## config.mk

```make
export PLATFORM = asap7
export DESIGN_NAME = decoder_scan_ctrl
export DESIGN_NICKNAME = d
export VERILOG_FILES = /design/src/rtl/decoder_scan_ctrl.sv
export SDC_FILE = /design/constraint.sdc
export NUM_CORES = 1
export LEC_CHECK = 0
export BUFFER_PORTS_ARGS = -buffer_cell BUFx2_ASAP7_75t_R
export CAP_MARGIN = 20
export CORE_UTILIZATION = 61
export CORNER = BC
export CTS_BUF_LIST = BUFx2_ASAP7_75t_R
export CTS_CLUSTER_DIAMETER = 15
export CTS_CLUSTER_SIZE = 8
export DETAILED_ROUTE_END_ITERATION = 10
export PLACE_DENSITY_LB_ADDON = 0.1
export SLEW_MARGIN = 20
export SYNTH_ARGS = -nofsm -noshare
export SYNTH_HDL_FRONTEND = slang
export SYNTH_SLANG_ARGS = --single-unit
```

## constraint.sdc

```tcl
# times in ps, capacitances in fF
create_clock -name iClk -period 330 [get_ports iClk]
set_clock_uncertainty 20 [all_clocks]
set_input_delay 0 -clock iClk [delete_from_list [all_inputs] [get_ports iClk]]
set_output_delay 0 -clock iClk [all_outputs]
set_load 1 [all_outputs]
```

## src/rtl/decoder_scan_ctrl.sv

```systemverilog
// Purpose: sequencer that scans the enabled positions of a 3-8 decoder, holding each position for DIV cycles.
// Latency: one cycle from sampled iRun/iMask to registered oData/oEna; all outputs are registered.
// Backpressure: none; the scan is free-running, and iRun=0 or an empty iMask parks the decoder disabled.
module decoder_scan_ctrl #(
    parameter int DIV = 4
) (
    input  logic       iClk,
    input  logic       iRst,
    input  logic       iRun,
    input  logic [7:0] iMask,
    output logic [2:0] oData,
    output logic [1:0] oEna,
    output logic       oStep,
    output logic       oActive
);

    localparam int CW = (DIV > 1) ? $clog2(DIV) : 1;
    localparam logic [CW-1:0] DWELL_LAST = CW'(DIV - 1);

    localparam logic STATE_IDLE = 1'b0;
    localparam logic STATE_SCAN = 1'b1;

    localparam logic [1:0] ENA_ON  = 2'b10;
    localparam logic [1:0] ENA_OFF = 2'b01;

    logic          state;
    logic [CW-1:0] dwellCnt;
    logic [2:0]    lowestIdx;
    logic [2:0]    nextIdx;
    logic          runOk;

    // A scan can only start or continue while it is requested and has something to drive
    assign runOk = iRun && (iMask != 8'd0);

    // Lowest set bit of the mask: the first position of a fresh scan
    always_comb begin
        lowestIdx = 3'd0;
        for (int i = 7; i >= 0; i--) begin
            if (iMask[i]) begin
                lowestIdx = 3'(i);
            end
        end
    end

    // Next enabled position after the current one, wrapping; offset 8 lands back on the current index
    always_comb begin
        nextIdx = oData;
        for (int k = 8; k >= 1; k--) begin
            if (iMask[oData + 3'(k)]) begin
                nextIdx = oData + 3'(k);
            end
        end
    end

    // Scan state machine, dwell counter and registered decoder drive
    always_ff @(posedge iClk) begin
        if (iRst) begin
            state    <= STATE_IDLE;
            dwellCnt <= '0;
            oData    <= 3'd0;
            oEna     <= ENA_OFF;
            oStep    <= 1'b0;
            oActive  <= 1'b0;
        end else begin
            case (state)
                STATE_IDLE: begin
                    oStep <= 1'b0;
                    if (runOk) begin
                        state    <= STATE_SCAN;
                        dwellCnt <= '0;
                        oData    <= lowestIdx;
                        oEna     <= ENA_ON;
                        oActive  <= 1'b1;
                    end
                end
                STATE_SCAN: begin
                    if (!runOk) begin
                        // Exit takes priority over a coinciding advance, so no step pulse
                        state    <= STATE_IDLE;
                        dwellCnt <= '0;
                        oData    <= 3'd0;
                        oEna     <= ENA_OFF;
                        oStep    <= 1'b0;
                        oActive  <= 1'b0;
                    end else if (dwellCnt == DWELL_LAST) begin
                        dwellCnt <= '0;
                        oData    <= nextIdx;
                        oStep    <= 1'b1;
                    end else begin
                        dwellCnt <= dwellCnt + 1'b1;
                        oStep    <= 1'b0;
                    end
                end
                default: begin
                    state    <= STATE_IDLE;
                    dwellCnt <= '0;
                    oData    <= 3'd0;
                    oEna     <= ENA_OFF;
                    oStep    <= 1'b0;
                    oActive  <= 1'b0;
                end
            endcase
        end
    end

endmodule

```

* Word-level counts from Yosys, hierarchy flattened *
Index checks and enable logic that the tools add are counted.

operators by class
  magnitude comparators = 7
  bitwise logic cells = 1
  equality and inequality tests = 5
  mux-type cells = 47
  reduce and logical (&&, ||, !) cells = 4
  add/subtract/negate cells = 8

operator list
  operator               count
  $mux W3                18
  $lt A3 B4 Y1 const B   7
  $bmux W1 S3            7
  $add A3 B3 Y3 const B  4
  $mux W1                12
  $mux W2                5
  $ne A9 B2 Y1 const B   1
  $pmux W2 S2            2
  $reduce_bool A8 Y1     1
  $add A3 B2 Y3 const B  2
  $pmux W3 S2            1
  $ne A2 B2 Y1 const B   2
  $pmux W1 S2            2
  $add A3 B1 Y3 const B  1
  $ne A3 B2 Y1 const B   1
  $reduce_and A3 Y1      1
  $add A2 B1 Y2 const B  1
  $eq A2 B2 Y1 const B   1
  $reduce_and A2 Y1      1
  $logic_and A1 B1 Y1    1
  $not A1 Y1             1

word-level totals
  input port bits = 11
  register bits = 10
  word-level logic and storage cells = 78
  output and inout port bits = 7

* Logic depth before layout (Yosys ltp) *
Gate-level depths: netlist of run 1.

  depth after elaboration = 13
  depth in mapped cells = 9
  depth with buffers taken out = 7

* Least setup slack after synthesis of run 1 *
No wires, ideal clock.

  kind = reg-to-reg
  from = reg oData[0]
  to = reg oData[1]
  data arrival time = 232.4 ps
  period minus slack after synthesis = 261.3 ps
  data required time = 301.1 ps
  cell stages (with the launch flop) = 8
  buffers on the path = 1
  slack = 68.7 ps
  path through = DFFHQNx1 -> BUFx2 -> OA211x2 -> OR3x2 -> OA211x2 -> OA211x2 -> AO32x1 -> OA221x2

between the ends
  longest elaborated chain between the ends = 12
  elaborated cells between the ends (all ways) = 33
  classes of those cells = add/sub: 7; eq/ne: 1; mux: 24; reduce/logical: 1

ends and longest elaborated chain
  what                           RTL line  source
  start, declared                11        output logic [2:0] oData,
  start signal, assigned         71        oData <= lowestIdx;
  start signal, assigned         87        oData <= nextIdx;
  $add A3 B3 Y3                  49, 50
  $bmux W1 S3                    49        if (iMask[oData + 3'(k)]) begin
  $mux W1 (implied by the code)  49
  $mux W3 (6 in a row)           49
  $mux W3                        85        end else if (dwellCnt == DWELL_LAST) begin
  $mux W3                        77        if (!runOk) begin
  $pmux W3 S2                    65        case (state)

Several ways; a longest one is shown, not always the timed one. The select of a mux whose other input is x is not followed.
A chain may end at the register's enable or synchronous reset.

* Worst setup path in the final report of run 1 *
  from = reg oData[0]
  to = reg oData[2]

Same word-level chain as after synthesis.

==> summary.md, run 1 <==
| Metric | Value |
|---|---|
| Outcome | `finished clean` |
| Total power density per cell area | `between 9000 and 10,000 nW/um^2` |
| Fraction of registers with async set/reset | `0` |
| Mapped Cells | `about 190` |
| CP most frequent cell | `AND4x2` |
| Critical Path AT | `around 290 ps` |
| Initial Utilization | `0.6413` |
| Synth Net Count | `196` |
| Multi-input logic area | `~17 sq um` |
| Final core utilization | `0.7121` |
| Iter 0 DRT Violations | `37` |
| Place WS | `between 40 and 50 ps` |
| DRT Pass-1 Iters | `3` |
| Clock Tree Buf Depth | `2` |
| CTS resizes | `0` |
| Floorplan row count | `21` |
| Clk pin slew, worst setup/hold paths | `14 ps` |
| DR WL M4 | `between 40 and 50 microns` |
| CP required | `337 ps` |
| Die width | `7.923 microns` |
| CTS tree | `done` |
| Filler Cells Inserted | `190` |
| Routability Congestion | `approximately 0.5` |
| Die ar. | `62.77 sq um` |
| Mapped Avg Cell Area | `between 0.1 and 0.15 sq um` |
| Yosys cell types | `43` |
| Crit path cell chain | `BUFx3 > NAND2x1 > OA211x2 > OR4x1 > AND4x2 > AND4x2 > NOR2x2 > OA221x2` |
| Synth area leaders | `DFFHQNx1 (12%), OA211x2 (11%), NAND2x1 (6.9%)` |
| Area leader, netlist | `DFFHQNx1` |
| Final worst setup slack | `50.46 ps` |
| Total Routing Usage GR | `0.09370` |
| Synth Warn # | `1` |
| Tmin final | `~280 ps` |
| Post-synth top cells | `OA211x2 (21), NAND2x1 (17), INVx1 (16), OR3x1 (16)` |
| Hold Vio Cnt, Final | `0` |
| Slew @ Worst Pin | `75.92 ps` |
| Setup TNS | `0 ps` |
| Root buf cell | `BUFx2` |
| Sequential cell area | `roughly 2.6 sq um` |
| N_diodes | `0` |
| Die height | `slightly below 8 microns` |
| Synth top area share | `0.1226` |
| Placed cell areas | `roughly 23 sq um` |
| Proportion of layout cells with a drive suffix above 1 | `0.4903` |
| Final net count | `between 200 and 250` |
| Sequential area share after synthesis | `0.1226` |
| H-tree depth | `1` |
| Finished Layout Cells | `around 250` |
| Setup crit end kind | `register` |
| Core box area | `~33 sq um` |
| Post-synthesis register bit count | `9` |
| Critical path class | `reg2reg` |
| Ys flop type | `DFFHQNx1` |
| Fin. max-slew vios | `0` |
| Final ANT Viol Nets | `0` |
| Clock sink total | `9` |
| Max stage delay on crit path | `around 36 ps` |
| Fmax | `around 3600 MHz` |
| Vias per std cell | `7.617` |
| Final Cycle Share | `0.8471` |
| # setup viols final | `0` |
| Peak supply drop | `between 4 and 5 mV` |
| Num CTS Buffers | `3` |
| Max-slew headroom | `0.7628` |
| First-pass GRT wire length | `around 740 microns` |
| Worst setup SP type | `register` |
| Critical Path Fanout Max | `33` |
| Placed cell count | `~240` |
| Post-detail-place hpwl | `359.9 microns` |
| Most frequent cell after synthesis | `OA211x2` |
| Routed length on M2 | `around 170 microns` |
| Io pins | `18` |
| Synthesized area | `approximately 21 sq um` |
| GRT overflow | `0` |
| M3 wire len | `228 microns` |
| Via count | `about 1,900` |
| Port Buffers | `17` |
| Worst Hold Class | `in2reg` |
| DR WL/cell | `1.810 microns` |
| Max_cap viols | `0` |
| Skew-Pair Late Insertion Delay | `roughly 29 ps` |
| Pin count of the biggest net entering global routing | `34` |
| Final WL | `between 400 and 500 microns` |
| Unrepaired setup endpoints after global routing | `false` |
| # DRC | `0` |
| Slowest CP cell | `AND4x2` |
| Fin area | `~24 sq um` |
| Area Overhead vs Synth | `11.04%` |
| Vias in the first global route | `1,668` |
| Leakage | `approximately 15 nW` |
## critical path, delay by kind of cell, from the launching register on
family / cells / cell delay, ps
AOI/OAI and AO/OA: 2 / 52
buffers and inverters: 1 / 33
DFF: 1 / 35
and+or+nand+nor: 5 / 127
## final timing paths
kind         slack, ps                   from  depth (start not counted)                  endpoint
max                 50  oData[0]$_SDFFE_PP0P_                          8     oData[2]$_SDFFE_PP0P_
min                  7                   iRst                          6  dwellCnt[1]$_SDFFE_PP0P_
max reg2reg         50  oData[0]$_SDFFE_PP0P_                          8     oData[2]$_SDFFE_PP0P_
min reg2reg         32   oEna[0]$_SDFFE_PP1P_                          2      oEna[0]$_SDFFE_PP1P_
## cell type report
cell class | count | share of cell area
multi-input combinational | 146 | 0.6988
sequential | 9 | 0.1104
timing repair buffer | 29 | 0.09202
tap | 42 | 0.05153
inverter | 18 | 0.03497
clock buffer | 4 | 0.01227
## per-layer routing
| layer | vias to the layer above | share of wire | track usage |
|---|---|---|---|
| M5 | 0 | 0.018 | 0.01714 |
| M4 | 10 | 0.10 | 0.02686 |
| M2 | 1027 | 0.37 | 0.2130 |
| M3 | 121 | 0.51 | 0.1961 |
| M1 | 731 | - | - |
| M7 | - | 0 | 0 |
| M6 | 0 | 0 | 0 |
## logic make-up (layout without fill, tap and decap cells)
kind of cell	count (synthesis)	count (layout)	synth area share
adder cells (fa/ha/maj)	2	2	0.01226
buffers and inverters	30	51	0.1015
XOR/XNOR	6	6	0.04632
AND/OR/NAND/NOR	77	77	0.3474
flip-flops	9	9	0.1226
AO/OA/AOI/OAI	61	61	0.3699
## cells in the final DEF, fill, tap and decap left out, types with 2 or more instances in the layout
cell type,instances
AND5x1,2
NOR3x1,2
AND4x2,2
AO21x1,10
OR4x1,4
AND3x1,6
DFFHQNx1,9
OA221x2,4
AOI21x1,3
XNOR2x1,2
OR3x2,2
AND2x2,10
XNOR2x2,4
OA211x2,21
OR2x2,3
BUFx3,5
OA33x2,2
OAI21x1,2
AOI211x1,2
AO211x2,3
OR5x1,2
NAND2x2,2
INVx1,16
BUFx2,28
NOR2x1,4
AND4x1,3
NAND2x1,17
MAJx2,2
OA21x2,8
OR3x1,16
## where the power goes
part	leakage (nW)	internal, mW	total (mW)	switching (mW)
combinational	13.7	0.0695	0.143	0.0736
clock	0.174	0.0160	0.0310	0.0150
sequential	1.44	0.0441	0.0473	0.00324
## metrics by stage
stage	hold slack (ps)	power (mW)
6_report	6.738	0.2214
5_1_grt	7.162	0.2278
4_1_cts	5.728	0.2202
3_5_place_dp	-8.303	0.1891
3_3_place_gp	-8.345	0.1875
2_1_floorplan	-25.27	0.1774
## what timing repair did
item / CTS / global route
endpoints found under the hold margin: 9 / 0
setup endpoints to repair: 0 / 0
setup buffers: 0 / 0
hold buffers: 7 / 0
## flip-flops by register name, summed over array words and instances (netlist names)
name / cells
oData: 3
dwellCnt: 2
oEna: 2
oStep: 1
state: 1
No activity file was read; power rests on OpenSTA's default activity.
==> run 2: changes to the inputs <==
--- a/config.mk
+++ b/config.mk
@@ -5,6 +5,7 @@
 export SDC_FILE = /design/constraint.sdc
 export NUM_CORES = 1
 export LEC_CHECK = 0
+export ABC_AREA = 1
 export BUFFER_PORTS_ARGS = -buffer_cell BUFx2_ASAP7_75t_R
 export CAP_MARGIN = 20
 export CORE_UTILIZATION = 61
==> constraint.sdc (replaced) <==
# times in ps, capacitances in fF
create_clock -name iClk -period 273 [get_ports iClk]
set_clock_uncertainty 20 [all_clocks]
set_input_delay 0 -clock iClk [delete_from_list [all_inputs] [get_ports iClk]]
set_output_delay 0 -clock iClk [all_outputs]
set_load 1 [all_outputs]
==> run 2 against run 1 <==
Count of clock-buffer cells in the layout unchanged. Flip-flop and latch count unchanged. Die area increased by 8.6%. Final area increased by 19%. Global-route usage decreased by 0.92 points. First-iteration DRC count increased by 24%. Largest cell class unchanged. Sequential share of layout area decreased by 1.7 points. Synthesized cell count increased by 23%. Critical path type unchanged. Worst hold slack got worse by 5.3 ps.
==> summary.md, run 2 <==
| Metric | Value |
|---|---|
| Skew-Pair Late Insertion Delay | `roughly 29 ps` |
| Final Cycle Share | `0.9805` |
| Die ar. | `68.15 sq um` |
| Reg with most FFs | `oData` |
| Iter 0 DRT Violations | `46` |
| Fin Hold WS | `~1.5 ps` |
| Final net count | `279` |
| Filler Cells Inserted | `around 220` |
| Fin. max-slew vios | `0` |
| Proportion of layout cells with a drive suffix above 1 | `0.2996` |
| Compound-Gate Fraction of Synth Area | `0.3183` |
| Floorplan row count | `22` |
| Post-synthesis register bit count | `9` |
| Synth Net Count | `239` |
| Port Buffers | `17` |
| Total power | `approximately 350 uW` |
| H-tree depth | `1` |
| Adder-Cell Fraction of Synth Area | `0` |
| Most frequent cell after synthesis | `NAND2x1` |
| Slew @ Worst Pin | `between 40 and 50 ps` |
| Fmax | `about 3700 MHz` |
| CTS tree | `done` |
| Critical Path Fanout Max | `16` |
| DRT Pass-1 Iters | `3` |
| Via count | `1,905` |
| Yosys cell types | `22` |
| Worst setup SP type | `register` |
| Io pins | `18` |
| Tmin final | `~270 ps` |
| Die width | `8.255 microns` |
| Total Routing Usage GR | `0.08453` |
| Clock Tree Buf Depth | `2` |
| Max-slew headroom | `0.8487` |
| Placed cell count | `290` |
| Most frequent cells in the layout | `NAND2x1 (42), NOR2x1 (39), BUFx2 (33)` |
| Commonest non-fill, non-tap cell in the layout | `NAND2x1` |
| Synth top area share | `0.1576` |
| DR WL/cell | `approximately 1.5 microns` |
| Initial Utilization | `0.6470` |
| GRT overflow | `0` |
| Vias per std cell | `6.125` |
| Setup TNS | `0 ps` |
| Max FFs per register | `3` |
| Xor and xnor area share after synthesis | `0.04093` |
| Final core utilization | `0.7680` |
| CP required | `roughly 280 ps` |
| Max_cap viols | `0` |
| # setup viols final | `0` |
| Critical path class | `reg2reg` |
| Synth area leaders | `NAND2x1 (16%), NOR2x1 (14%), OAI21x1 (14%)` |
| Num CTS Buffers | `3` |
| First-pass GRT wire length | `around 740 microns` |
| Setup crit end kind | `register` |
| Fraction of registers with async set/reset | `0` |
| # DRC | `0` |
| Final WL | `between 400 and 500 microns` |
| Synthesized area | `between 20 and 25 sq um` |
| Post-detail-place hpwl | `between 300 and 400 microns` |
| Hold Vio Cnt, Final | `0` |
| Vias in the first global route | `between 1,500 and 2,000` |
| Total power density per cell area | `roughly 12,000 nW/um^2` |
| Ys flop type | `DFFHQNx1` |
| Root buf cell | `BUFx2` |
| Simple-gate share of the synthesized area | `0.4398` |
| Regs by FF count | `oData (3), dwellCnt (2), oEna (2)` |
| Leakage | `17.92 nW` |
| Mapped Avg Cell Area | `roughly 0.10 sq um` |
| Core box area | `about 37 sq um` |
| Sequential area share after synthesis | `0.1100` |
| Area leader, netlist | `NAND2x1` |
| Largest family of logic cells by synthesized area | `simple AND/OR/NAND/NOR gates` |
| Post-synth top cells | `NAND2x1 (43), NOR2x1 (39), OAI21x1 (29), AOI21x1 (24), INVx1 (24)` |
| Finished Layout Cells | `311` |
| Critical Path AT | `274 ps` |
| Peak supply drop | `3.697 mV` |
| Area Overhead vs Synth | `18.69%` |
| Synth Warn # | `1` |
| N_diodes | `0` |
| Pin count of the biggest net entering global routing | `16` |
| Worst Hold Class | `in2reg` |
| Unrepaired setup endpoints after global routing | `false` |
| Final ANT Viol Nets | `0` |
| Clock sink total | `9` |
| Routability Congestion | `a little over 0.5` |
| Outcome | `finished clean` |
| Clk pin slew, worst setup/hold paths | `approximately 14 ps` |
| Mapped Cells | `around 230` |
| Die height | `between 8 and 9 microns` |
-- run 2: cell types whose count changed after synthesis, moves of 5 or more --
cell and delta:
NOR2x1 +35, OAI21x1 +27, NAND2x1 +26, AOI21x1 +21, OA211x2 -21, OR3x1 -16, INVx1 +8, NAND3x1 +6
AND2x2 -5
-- run 2: power breakdown --
group / internal, mW / switching [mW] / total [mW] / leakage, nW
Clock: 0.0194 / 0.0180 / 0.0374 / 0.174
Sequential: 0.0539 / 0.00441 / 0.0583 / 1.48
Combinational: 0.0917 / 0.162 / 0.254 / 16.3
Total: 0.165 / 0.185 / 0.350 / 17.9
-- run 2: routing by layer --
metal / vias up / track usage / routed length, microns
M7: - / 0 / 0
M6: 0 / 0 / 0
M5: 0 / 0.01031 / 8
M4: 8 / 0.02887 / 45
M3: 91 / 0.1724 / 227
M2: 1001 / 0.1957 / 177
M1: 805 / - / -
-- run 2: final cells by class --
type / instances / area, sq um / share of cell area
tap: 44 / 1.283 / 0.04529
clock buffer: 4 / 0.2916 / 0.01029
inverter: 30 / 1.429 / 0.05044
timing repair buffer: 41 / 3.397 / 0.1199
multi-input combinational: 183 / 19.29 / 0.6809
sequential: 9 / 2.639 / 0.09316
-- run 2: final timing paths --
kind | start | endpoint | slack (ps) | cells after the start
min | iRun | dwellCnt[0]$_SDFFE_PP0P_ | 1 | 6
max reg2reg | oData[0]$_SDFFE_PP0P_ | oData[0]$_SDFFE_PP0P_ | 5 | 12
max | oData[0]$_SDFFE_PP0P_ | oData[0]$_SDFFE_PP0P_ | 5 | 12
min reg2reg | oEna[1]$_SDFFE_PP0P_ | oEna[1]$_SDFFE_PP0P_ | 16 | 1
-- run 2: through the flow --
| stage | worst slack [ps] | cell area, sq um |
|---|---|---|
| 2_1_floorplan | 18.54 | 23.87 |
| 4_1_cts | 0.4080 | 27.61 |
| 3_3_place_gp | 7.826 | 26.45 |
| 6_report | 5.337 | 28.33 |
| 3_5_place_dp | 5.546 | 26.45 |
| 5_1_grt | 0.01046 | 28.33 |
-- run 2: logic make-up (layout without fill, tap and decap cells) --
logic type                count (synthesis)  count (layout)
and+or+nand+nor                         108             108
AOI/OAI and AO/OA                        68              68
buffers and inverters                    37              75
DFF                                       9               9
xor gates and xnor gates                  6               7
-- run 2: worst max-delay path: stages, from the launching register on --
cell and delay (ps):
DFFHQNx1 39, BUFx6f 20, XNOR2x2 45, BUFx3 21, NOR2x1 12, OAI21x1 10, NAND2x1 13, NOR2x1 11
NAND2x1 12, OAI21x1 15, OAI21x1 14, AOI21x1 9, BUFx2 14
-- run 2: repair_timing --
action / in CTS / in global routing
hold buffers: 12 / 0
setup buffers: 0 / 4
endpoints found under the setup margin: 0 / 2
resized for setup: 0 / 5
endpoints found under the hold margin: 9 / 0
==> run 3: changes to the inputs <==
--- a/config.mk
+++ b/config.mk
@@ -6,14 +6,14 @@
 export NUM_CORES = 1
 export LEC_CHECK = 0
 export ABC_AREA = 1
-export BUFFER_PORTS_ARGS = -buffer_cell BUFx2_ASAP7_75t_R
 export CAP_MARGIN = 20
-export CORE_UTILIZATION = 61
+export CORE_UTILIZATION = 65
 export CORNER = BC
 export CTS_BUF_LIST = BUFx2_ASAP7_75t_R
 export CTS_CLUSTER_DIAMETER = 15
 export CTS_CLUSTER_SIZE = 8
 export DETAILED_ROUTE_END_ITERATION = 10
+export DONT_BUFFER_PORTS = 1
 export PLACE_DENSITY_LB_ADDON = 0.1
 export SLEW_MARGIN = 20
 export SYNTH_ARGS = -nofsm -noshare
==> run 3 against run 2 <==
Clock power is 3% lower. Global-route usage is 0.78 points higher. The flow now finishes with violations (hold timing). Critical path type unchanged. Non-clock buffer count is 5 lower. Sequential power down 2%. Cell count shrank 1.9%. Sequential share of layout area is 0.23 points higher.
==> summary.md, run 3 (synthesis results as in run 2) <==
| Metric | Value |
|---|---|
| Pin count of the biggest net entering global routing | `22` |
| Worst Hold Class | `in2reg` |
| Critical path buffers and inverters | `3` |
| Commonest non-fill, non-tap cell in the layout | `NAND2x1` |
| Iter 0 DRT Violations | `20` |
| Hold Vio Cnt, Final | `1` |
| Critical Path AT | `267 ps` |
| GRT overflow | `0` |
| Sw Share | `0.5426` |
| Total power | `between 300 and 400 uW` |
| First-pass GRT wire length | `roughly 800 microns` |
| Total power density per cell area | `~12,000 nW/um^2` |
| Final WL | `about 480 microns` |
| Max_cap viols | `0` |
| Die width | `between 8 and 9 microns` |
| Setup crit end kind | `register` |
| N_diodes | `0` |
| Skew-Pair Late Insertion Delay | `30 ps` |
| Filler Cells Inserted | `188` |
| Unrepaired setup endpoints after global routing | `false` |
| Area Overhead vs Synth | `15.21%` |
| Switching power | `~180 uW` |
| Peak supply drop | `roughly 3.1 mV` |
| Via count | `about 1,900` |
| M2 usage | `0.2124` |
| Critical path class | `reg2reg` |
| DR WL/cell | `~1.6 microns` |
| Proportion of layout cells with a drive suffix above 1 | `0.2797` |
| M4 GRT Util | `0.02895` |
| Crit path cell chain | `BUFx6f > INVx2 > NAND2x1 > AO21x1 > NAND2x1 > INVx1 > NAND2x1 > NOR2x1 > NAND2x1 > OAI21x1 > AO21x1 > AOI21x1` |
| Final ANT Viol Nets | `0` |
| Vias per std cell | `about 6.3` |
| Clk pin slew, worst setup/hold paths | `about 16 ps` |
| Floorplan row count | `22` |
| Most frequent cells in the layout | `NAND2x1 (43), NOR2x1 (39), BUFx2 (32)` |
| Total Routing Usage GR | `0.09233` |
| Initial Utilization | `0.6703` |
| Core box area | `35.60 sq um` |
| Worst setup SP type | `register` |
| Leakage | `16.99 nW` |
| Regs by FF count | `oData (3), dwellCnt (2), oEna (2)` |
| DRT Pass-1 Iters | `4` |
| Tmin final | `263.9 ps` |
| CP top delay family | `simple AND/OR/NAND/NOR gates` |
| Post-detail-place hpwl | `386.2 microns` |
| Routability Congestion | `between 0.5 and 0.6` |
| Grt peak-use layer | `M2` |
| Final Cycle Share | `0.9668` |
| Slew @ Worst Pin | `a little over 50 ps` |
| H-tree depth | `1` |
| Clock sink total | `9` |
| Final net count | `~270` |
| Comb power frac | `0.723` |
| # DRC | `0` |
| Fmax | `3789 MHz` |
| Die height | `about 8.1 microns` |
| Die ar. | `between 60 and 70 sq um` |
| Root buf cell | `BUFx2` |
| Setup TNS | `0 ps` |
| # setup viols final | `0` |
| Violated checks | `hold timing` |
| GRT M3 Usage | `0.1928` |
| Clock network fraction of design power | `0.108` |
| CP most frequent cell | `NAND2x1` |
| Reg with most FFs | `oData` |
| Max FFs per register | `3` |
| Final core utilization | `0.7723` |
| Clock Tree Buf Depth | `2` |
| Outcome | `finished, violations left` |
| Post-CTS setup buffers | `0` |
| Sequential fraction of design power | `0.169` |
| Critical Path Fanout Max | `21` |
| Max-slew headroom | `0.8417` |
| Io pins | `18` |
| Fin Hold WS | `-0.2794 ps` |
| Max stage delay on crit path | `slightly below 40 ps` |
| CP required | `~280 ps` |
| Slowest CP cell | `DFFHQNx1` |
| P_int | `approximately 150 uW` |
| CTS tree | `done` |
| Num CTS Buffers | `3` |
| Fin. max-slew vios | `0` |
| Port Buffers | `0` |
| Vias in the first global route | `roughly 1,800` |
run 3: changes by cell type in the layout (fill, tap and decap cells not counted), sizes merged:
cell  delta
BUF      -6
XOR2     -1
INV      +1
run 3: worst paths after layout:
check,slack (ps),depth (start not counted),endpoint,start
max reg2reg,9,12,oData[2]$_SDFFE_PP0P_,oData[0]$_SDFFE_PP0P_
min,-0.3,7,oData[2]$_SDFFE_PP0P_,iMask[2]
max,9,12,oData[2]$_SDFFE_PP0P_,oData[0]$_SDFFE_PP0P_
min reg2reg,18,1,oEna[1]$_SDFFE_PP0P_,oEna[1]$_SDFFE_PP0P_
run 3: power by group through the flow:
stage               combinational (mW)  sequential [mW]  clock [mW]
global placement                 0.229           0.0584           0
global route                     0.253           0.0571      0.0379
finish                           0.243           0.0569      0.0363
CTS                              0.243           0.0569      0.0359
floorplan                        0.214           0.0580           0
detailed placement               0.232           0.0585           0
run 3: what timing repair did:
item,CTS,global route
hold buffers,29,0
gates resized for setup,0,1
setup endpoints to repair,0,1
endpoints found under the hold margin,9,0
run 3: routing by layer:
layer | wire length [microns] | part of all wire | vias to the layer above
M7 | 0 | 0 | -
M1 | - | - | 793
M3 | 234 | 0.49 | 119
M4 | 52 | 0.11 | 16
M5 | 8 | 0.017 | 0
M6 | 0 | 0 | 0
M2 | 181 | 0.38 | 1007
run 3: stage by stage:
step	instance area [sq um]	worst slack (ps)	hold slack, ps	cells
4_1_cts	27.51	11.54	0.6498	305
6_report	27.50	9.050	-0.2794	305
2_1_floorplan	23.87	18.54	-25.27	228
3_3_place_gp	25.12	12.20	-24.18	272
5_1_grt	27.50	0.4564	3.207	305
3_5_place_dp	25.12	7.003	-24.22	272
run 3: worst reg2reg max path: stages (launching register included):
cell,delay [ps]
DFFHQNx1,38
BUFx6f,23
INVx2,22
NAND2x1,13
AO21x1,19
NAND2x1,15
INVx1,9
NAND2x1,19
NOR2x1,15
NAND2x1,13
OAI21x1,16
AO21x1,23
AOI21x1,11
run 3: final cells by class:
| type | instances | area (sq um) | share of cell area |
|---|---|---|---|
| multi-input cells | 182 | 19.06 | 0.6930 |
| repair buffers | 36 | 2.843 | 0.1034 |
| flip-flops and latches | 9 | 2.624 | 0.09544 |
| inverters | 30 | 1.414 | 0.05143 |
| well taps | 44 | 1.283 | 0.04666 |
| clock buffers | 3 | 0.2187 | 0.007953 |
| clock inverters | 1 | 0.05832 | 0.002121 |
